File: src/rtl/mux_scan_sequencer_pkg.sv
// mux_scan_sequencer_pkg: shared state encoding and channel geometry for the mux scan sequencer.
package mux_scan_sequencer_pkg;
    localparam int NUM_CH = 8;
    localparam int SEL_W = 3;
    typedef enum logic [1:0] {
        S_IDLE = 2'd0,
        S_SCAN = 2'd1,
        S_DONE = 2'd2
    } state_t;
endpackage

File: src/rtl/mux_scan_sequencer.sv
// mux_scan_sequencer: steps an 8:1 mux select, samples its output after a settle time,
// and hands the packed byte off over valid/ready.
module mux_scan_sequencer
    import mux_scan_sequencer_pkg::*;
#(
    parameter int SETTLE_CYCLES = 1,
    parameter int CNT_W = 8
) (
    input  logic             clk,
    input  logic             rst,
    input  logic             start,
    input  logic             mux_out,
    output logic [SEL_W-1:0] sel,
    output logic [7:0]       data,
    output logic             data_valid,
    input  logic             out_ready,
    output logic             busy
);
    localparam logic [CNT_W-1:0] CNT_LAST = CNT_W'(SETTLE_CYCLES - 1);
    localparam logic [SEL_W-1:0] SEL_LAST = SEL_W'(NUM_CH - 1);

    state_t state_q, state_d;
    logic [SEL_W-1:0] sel_q, sel_d;
    logic [CNT_W-1:0] cnt_q, cnt_d;
    logic [NUM_CH-1:0] shadow_q, shadow_d;
    logic [7:0] data_q, data_d;
    logic valid_q, valid_d;
    logic busy_q, busy_d;

    always_ff @(posedge clk) begin
        if (rst) begin
            state_q  <= S_IDLE;
            sel_q    <= '0;
            cnt_q    <= '0;
            shadow_q <= '0;
            data_q   <= '0;
            valid_q  <= 1'b0;
            busy_q   <= 1'b0;
        end else begin
            state_q  <= state_d;
            sel_q    <= sel_d;
            cnt_q    <= cnt_d;
            shadow_q <= shadow_d;
            data_q   <= data_d;
            valid_q  <= valid_d;
            busy_q   <= busy_d;
        end
    end

    always_comb begin
        state_d  = state_q;
        sel_d    = sel_q;
        cnt_d    = cnt_q;
        shadow_d = shadow_q;
        data_d   = data_q;
        valid_d  = valid_q;
        busy_d   = busy_q;
        case (state_q)
            S_IDLE: begin
                if (start) begin
                    state_d = S_SCAN;
                    sel_d   = '0;
                    cnt_d   = '0;
                    busy_d  = 1'b1;
                end
            end
            S_SCAN: begin
                if (cnt_q != CNT_LAST) begin
                    cnt_d = cnt_q + CNT_W'(1);
                end else begin
                    shadow_d[sel_q] = mux_out;
                    cnt_d = '0;
                    // On the last channel the freshly written shadow already is the full byte.
                    if (sel_q != SEL_LAST) begin
                        sel_d = sel_q + SEL_W'(1);
                    end else begin
                        state_d = S_DONE;
                        data_d  = shadow_d;
                        valid_d = 1'b1;
                        sel_d   = '0;
                    end
                end
            end
            S_DONE: begin
                if (out_ready) begin
                    valid_d = 1'b0;
                    if (start) begin
                        state_d = S_SCAN;
                        sel_d   = '0;
                        cnt_d   = '0;
                    end else begin
                        state_d = S_IDLE;
                        busy_d  = 1'b0;
                    end
                end
            end
            default: state_d = S_IDLE;
        endcase
    end

    assign sel        = sel_q;
    assign data       = data_q;
    assign data_valid = valid_q;
    assign busy       = busy_q;
endmodule

File: config.mk
export PLATFORM = ihp-sg13g2
export DESIGN_NAME = mux_scan_sequencer
export DESIGN_NICKNAME = d
export VERILOG_FILES = /design/src/rtl/mux_scan_sequencer_pkg.sv /design/src/rtl/mux_scan_sequencer.sv
export SDC_FILE = /design/constraint.sdc
export NUM_CORES = 1
export LEC_CHECK = 0
export BUFFER_PORTS_ARGS = -buffer_cell sg13g2_buf_1
export CORE_MARGIN = 20
export CORE_UTILIZATION = 56
export CTS_BUF_LIST = sg13g2_buf_8 sg13g2_buf_16
export CTS_CLUSTER_DIAMETER = 50
export DETAILED_ROUTE_END_ITERATION = 7
export GPL_TIMING_DRIVEN = 0
export PLACE_DENSITY = 0.82
export SLEW_MARGIN = 0
export SYNTH_ARGS = -nofsm -noshare
export SYNTH_HDL_FRONTEND = slang
export SYNTH_SLANG_ARGS = --single-unit
File: constraint.sdc
create_clock -name clk -period 3.3 [get_ports clk]
set_clock_uncertainty 0.05 [all_clocks]
set_input_delay 0.825 -clock clk [delete_from_list [all_inputs] [get_ports clk]]
set_output_delay 0.825 -clock clk [all_outputs]
set_load 0.01 [all_outputs]
======== After elaboration in Yosys (flattened, before gate mapping) ========
Index checks and enable logic that the tools add are counted.
word-level totals
  register bits ........................... 31
  bits of input ports ..................... 5
  output and inout bits ................... 13
  word-level logic and storage cells ...... 60
cells by class
  add/subtract/negate cells ............... 2
  order comparisons ....................... 2
  equal/unequal tests ..................... 8
  multiplexer cells ....................... 26
  bitwise logic cells ..................... 2
  reduce and logical (&&, ||, !) cells .... 13
operators with widths
  kind                                                                count
  2-to-1 mux 8 bit                                                    3
  case mux 8 bit (3 select lines)                                     1
  2-to-1 mux 3 bit                                                    4
  AND reduction 4 bit                                                 3
  != test 2 bit (second input constant)                               5
  case mux 3 bit (3 select lines)                                     1
  adder 8 x 1 -> 8 bit (second input constant)                        1
  bitwise mux 8 bit                                                   1
  2-to-1 mux 1 bit                                                    8
  2-to-1 mux 2 bit                                                    4
  nonzero test 8 bit                                                  1
  case mux 2 bit (3 select lines)                                     1
  AND reduction 3 bit                                                 2
  < comparator 3 x 4 -> 1 bit (second input constant)                 1
  case mux 1 bit (2 select lines)                                     2
  AND reduction 2 bit                                                 2
  nonzero test 2 bit                                                  2
  adder 3 x 1 -> 3 bit (second input constant)                        1
  demux 1 bit (select 3 bit)                                          1
  greater-or-equal comparator 3 x 1 -> 1 bit (second input constant)  1
  != test 3 bit (second input constant)                               1
  nonzero test 3 bit                                                  1
  equality test 2 x 1 -> 1 bit (second input constant)                1
  equality test 2 bit (second input constant)                         1
  other kinds (3)                                                     4

======== Longest topological paths before layout ========
Gate-level depths: netlist of run 1.
  depth in word-level cells ............... 5
  depth in mapped cells ................... 5
  gate-level depth less buffers ........... 4

======== Worst setup path after synthesis of run 1 ========
OpenSTA, ideal clock, no wires.
  kind .................................... input-to-reg
  start ................................... input out_ready
  end ..................................... register cnt_q[3]
  library setup time ...................... 0.128 ns
  data arrival time ....................... 1.402 ns
  required time ........................... 3.122 ns
  slack ................................... 1.721 ns
  cell stages on the path ................. 4
  path buffers ............................ 0
  cells stage by stage .................... nand2b_1 > a221oi_1 > a21o_1 > a21oi_1
on the way
  longest elaborated chain between the ends .. 2
RTL lines
  element                               RTL line                  RTL
  from (decl)                           mux_scan_sequencer.sv:16  input logic out_ready,
  != test 2 bit (no source line)        --
  AND reduction 2 bit (no source line)  --
  to (signal assigned)                  mux_scan_sequencer.sv:42  cnt_q <= cnt_d;
  to (decl)                             mux_scan_sequencer.sv:24  logic [CNT_W-1:0] cnt_q, cnt_d;
Every way passes these cells.
A chain may end at the register's enable or synchronous reset.

======== Worst setup path in the final report of run 1 ========
  start ................................... input out_ready
  end ..................................... register cnt_q[6]
The elaborated chain is that of the path after synthesis.

==> impl_metrics.ini, run 1 <==
[floorplan]
io_pins = 18
core_area_um2 = 4834
start_util = 0.5946
die_y_um = 111.6
nWellTaps = 0
fp-row-count = 18
die_area_um2 = 12460
die_x_um = 111.6

[global_routing]
antenna_found_initial = 0
grt_max_degree = 9
overflow = 0
grt_pass1_wl_um = 8236
grt_pass1_vias = 1401
grt_util_all_layers = 0.06063

[critical_path]
crit_chain = buf_1 > nand2b_1 > a21o_1 > buf_1 > buf_1 > nor2_1 > nor4_1
slowest_delay_ps = 180
path_buf_inv = 3
worst_ep_required_time_ps = 3260
crit_type = in2reg
cp-start-kind = primary input
cp.arrival_ps = 1630
r2r_slack_ps = 1960
crit_top_cell = buf_1
slowest_stage = buf_1
critPathMaxFanout = 8
cp-end-kind = flip-flop
cp_top_family = buffers and inverters

[sta]
slew_headroom = 0.8529
finalCritPeriodShare = 0.5046
hold_viol = 0
rsz0062_at_grt = no
max_freq_ghz = 0.6006
drv_fanout = 0
drv_slew = 0
worstMarginPinSlew_ps = 368.9
setup_viol = 0
period_needed_ps = 1665
tns_ps = 0

[cts]
clkTransAtPathRegs_ps = 20
cts_buffer_depth = 2
cts_buffers = 9
post_cts.repair.setup_buffers = 0
ctsHoldBuffers = 0
clock_latency_ps = 170
cts_root_buf = buf_8
cts_tree = built
htree_levels = 3
clkSinkCount = 30
cts_resized = 0

[drt]
via_count = 1375
dr.pass1.iters = 4
wl_metal4_um = 177
drc = 0
via_per_inst = 5.635
avgRoutedWirePerCell_um = 20.57
routed.top_layer = Metal4
wl_metal2_um = 2733
wl_um = 5019
drtIter0Drc = 77
ant_nets = 0
metal3_length_um = 2109

[yosys]
synthSimpleGateAreaFrac = 0.2696
synth_compound_area_frac = 0.1326
yosys-top-cells-area = dfrbpq_1, a21oi_1, nand2_1
synthDistinctLibCells = 28
synth_cells = 179
ys_seq_elements = 30
ys.flop_type = dfrbpq_1
yosysSeqAreaShare = 0.5114
synth_largest_area_cell = dfrbpq_1
muxShareOfSynthArea = 0.03788
synth_comb_area_leader = simple AND/OR/NAND/NOR gates
synth.top_cell.area_share = 0.5114
synthesis.area_um2 = 2874
avgSynthCellArea_um2 = 16.06
synthXorXnorAreaFrac = 0.005051
yosysWarnings = 1

[placement]
dp.cells = 233
io_buffers = 16
dp_hpwl_um = 3826
gp_congestion = 0.4740

[pwr]
leakage_nw = 99.01
total_power_mw = 0.8427
p_per_area_nw_per_um2 = 241.5
peakVddDrop_uv = 1785

[layout]
area_growth_pct = 21.40
num_antenna_cells = 0
drive_gt1_frac = 0.06557
stdcell_count = 244
nets = 249

[outcome]
status = completed

[hold_path]
hp-class = reg2reg

[flow_run]
cap_violations = 0
==> metrics by stage <==
step / cell area (um2) / hold WS, ps / util / setup WS (ps)
after floorplan: 3084 / 225.7 / - / 1721
after global placement: 3201 / 230.0 / 0.6622 / 1553
after detailed placement: 3266 / 236.1 / 0.6757 / 1489
after CTS: 3489 / 242.9 / 0.7218 / 1653
after global routing: 3489 / 256.3 / 0.7218 / 1587
final: 3489 / 240.5 / 0.7218 / 1635
==> where the power goes <==
part	total (mW)	switching, mW	internal, mW
registers	0.502	0.00256	0.499
clock network	0.301	0.0999	0.201
logic	0.0395	0.0262	0.0133
total	0.843	0.129	0.714
==> metal layers <==
layer	up-vias	global-route usage
Metal1	746	-
Metal2	592	0.1654
Metal3	37	0.08755
Metal4	0	0
Metal5	-	0
==> final cells by class <==
class,count,area (um2)
Sequential cell,30,1470
Fill cell,238,1344
Buffer,8,63.50
Clock inverter,2,10.89
Tie cell,30,217.7
Multi-Input combinational cell,130,1279
Timing Repair Buffer,25,181.4
Inverter,10,54.43
Clock buffer,9,212.3
==> placed cells by master, fill, tap and decap left out, types with 3 or more instances in the layout <==
cell / n
buf_1: 30
dfrbpq_1: 30
tiehi: 30
nand2_1: 28
a21oi_1: 23
inv_1: 12
nor2_1: 11
o21ai_1: 10
buf_8: 9
nor3_1: 8
nand4_1: 7
mux2_1: 6
nor2b_1: 5
nand2b_1: 5
nand3_1: 5
buf_2: 3
a21o_1: 3
a221oi_1: 3
nand3b_1: 3
==> tightest hold or removal path: cells and delay by family, from the launching register on <==
family           cells  cell delay, ps
flip-flops           1             170
AND/OR/NAND/NOR      1              40
AO/OA/AOI/OAI        1              50
==> state kept, by name, summed over array words and instances (netlist names) <==
| signal | flops |
|---|---|
| cnt_q | 8 |
| data | 8 |
| shadow_q | 7 |
| sel | 3 |
| state_q | 2 |
| busy | 1 |
| data_valid | 1 |
==> worst paths after layout <==
path / depth (start not counted) / to / from
min: 2 / data[3] / data[3]
max reg2reg: 6 / shadow_q[1] / state_q[0]
max: 7 / cnt_q[6] / out_ready
min reg2reg: 2 / data[3] / data[3]
==> kinds of logic (layout without fill, tap and decap cells) <==
logic type / count (synthesis) / in the layout
compound gates: 39 / 39
xor+xnor: 1 / 1
buf+inv: 18 / 54
flops: 30 / 30
mux: 6 / 6
other cells: 1 / 30
simple gates: 84 / 84
==> synthesized netlist by cell type (6+ instances only) <==
library cell and number:
inv_1 10, nor3_1 8, o21ai_1 10, a21oi_1 23
nand4_1 7, nand2_1 28, nor2_1 11, mux2_1 6
dfrbpq_1 30
(Power assumes the default switching activity.)
==> inputs of run 2 (changes only) <==
Settings changed: CORE_UTILIZATION 56 to 52, PLACE_DENSITY 0.82 to 0.8.
Clock period 3.3 ns to 1.4 ns, I/O delays scaled along.
==> run 2 against run 1 <==
Effect of this change:
- first-iteration DRC count up 56%
- non-clock buffer count rose by 5
- via count is 7.1% higher
- clock-buffer cell count unchanged
- register-to-register slack worse by 1900 ps
- sequential power grew 140%
- sequential share of layout area shrank 0.54 points
- total power up 140%
- combinational power rose by 150%
- core utilization down 1.9 points
- global-route usage decreased by 0.25 points
- cell area grew 1.3%
- critical path type is now reg2reg
- critical endpoint is now shadow_q[1]
==> impl_metrics.ini, run 2 (same netlist as run 1, synthesis figures left out) <==
[critical_path]
crit_type = reg2reg
r2r_start = state_q[0]
critPathMaxFanout = 8
crit_chain = nor2b_1 > buf_2 > buf_1 > nand3_1 > buf_4 > o21ai_1 > a21oi_1
cp-end-kind = flip-flop
cp-start-kind = flip-flop
worstReg2RegEnd = shadow_q[1]
cp.arrival_ps = 1360
slowest_delay_ps = 230
r2r_cells = 7
slowest_stage = dfrbpq_1
worst_ep_required_time_ps = 1390
r2r_slack_ps = 30

[cts]
cts_buffers = 9
htree_levels = 3
cts_root_buf = buf_8
clkTransAtPathRegs_ps = 20
clkSinkCount = 30
cts_tree = built
clock_latency_ps = 170
cts_buffer_depth = 2

[floorplan]
fp-row-count = 18
nWellTaps = 0
die_x_um = 114.3
core_area_um2 = 5030
start_util = 0.5714
io_pins = 18
die_area_um2 = 13070
die_y_um = 114.3

[pwr]
total_power_mw = 1.993
p_per_area_nw_per_um2 = 563.9
peakVddDrop_uv = 2531
leakage_nw = 109.7

[global_routing]
overflow = 0
grt_util_all_layers = 0.05810
grt_pass1_wl_um = 8136
grt_max_degree = 9
grt_pass1_vias = 1370
antenna_found_initial = 0

[layout]
stdcell_count = 249
num_antenna_cells = 0
area_growth_pct = 22.98
final_cell_area_um2 = 3534
final_common_cell = buf_1
fill_cells = 243
nets = 254
layout_common_cells = buf_1, dfrbpq_1, tiehi
drive_gt1_frac = 0.07229

[sta]
period_needed_ps = 1371
worstMarginPinSlew_ps = 376.8
setup_viol = 0
drv_fanout = 0
drv_slew = 0
max_freq_ghz = 0.7296
slew_headroom = 0.8497
fin_ws_ps = 29.40
hold_viol = 0
finalCritPeriodShare = 0.9790

[placement]
pre_cts_ws_ps = 12.27
io_buffers = 16
dp.cells = 233
gp_congestion = 0.4771
dpl_cell_area_um2 = 3266
dp_hpwl_um = 4019

[drt]
via_per_inst = 5.916
drc = 0
avgRoutedWirePerCell_um = 21.63
ant_nets = 0
dr.pass1.iters = 4
drtIter0Drc = 120
via_count = 1473
wl_um = 5387

[hold_path]
hp-start = data[1]
min_to = data[1]
hold_depth = 2
hp-class = reg2reg

[outcome]
status = completed

[flow_run]
cap_violations = 0
run 2: power by group:
group | internal, mW | switching, mW | total (mW)
clock network | 0.474 | 0.237 | 0.711
logic | 0.0336 | 0.0643 | 0.0978
registers | 1.18 | 0.00655 | 1.18
total | 1.68 | 0.308 | 1.99
run 2: how the worst max path moves through the flow:
stage	startpoint	end	slack [ps]	cells past startpoint
floorplan	cnt_q[2]	shadow_q[3]	280	4
global placement	out_ready	cnt_q[4]	110	5
detailed placement	cnt_q[2]	data_valid	10	5
CTS	cnt_q[2]	data_valid	1	5
global route	state_q[0]	shadow_q[1]	-50	7
finish	state_q[0]	shadow_q[1]	30	7
run 2: final cells by class:
type,instances,area (um2),share of cell area
sequential,30,1470,0.4158
buffer,8,63.50,0.01797
inverter,10,54.43,0.01540
timing repair buffer,30,226.8,0.06417
tie,30,217.7,0.06160
clock inverter,2,10.89,0.003080
clock buffer,9,212.3,0.06006
multi-input combinational,130,1279,0.3619
run 2: worst max-delay path: cells and delay by family, from the launching register on:
kind            cells  cell delay, ps
flops               1             230
buf+inv             3             420
simple gates        2             350
compound gates      2             190
run 2: stage by stage:
step,hold WS [ps],setup TNS (ps),utilization
2_1_floorplan,225.7,0,-
3_3_place_gp,230.9,0,0.6364
3_5_place_dp,234.3,0,0.6494
4_1_cts,240.0,0,0.6937
5_1_grt,262.8,-108.5,0.7027
6_report,236.8,0,0.7027
run 2: layer usage:
metal	vias to the layer above	global-route usage	routed length, um
Metal2	662	0.1498	2920
Metal4	0	0	207
Metal5	-	0	0
Metal1	758	-	-
Metal3	53	0.08993	2259
run 2: timing repair:
item	in CTS	in global routing
setup buffers	0	5
setup endpoints to repair	0	11
gates resized for setup	0	1
hold buffers	0	0
hold endpoints to repair	0	0
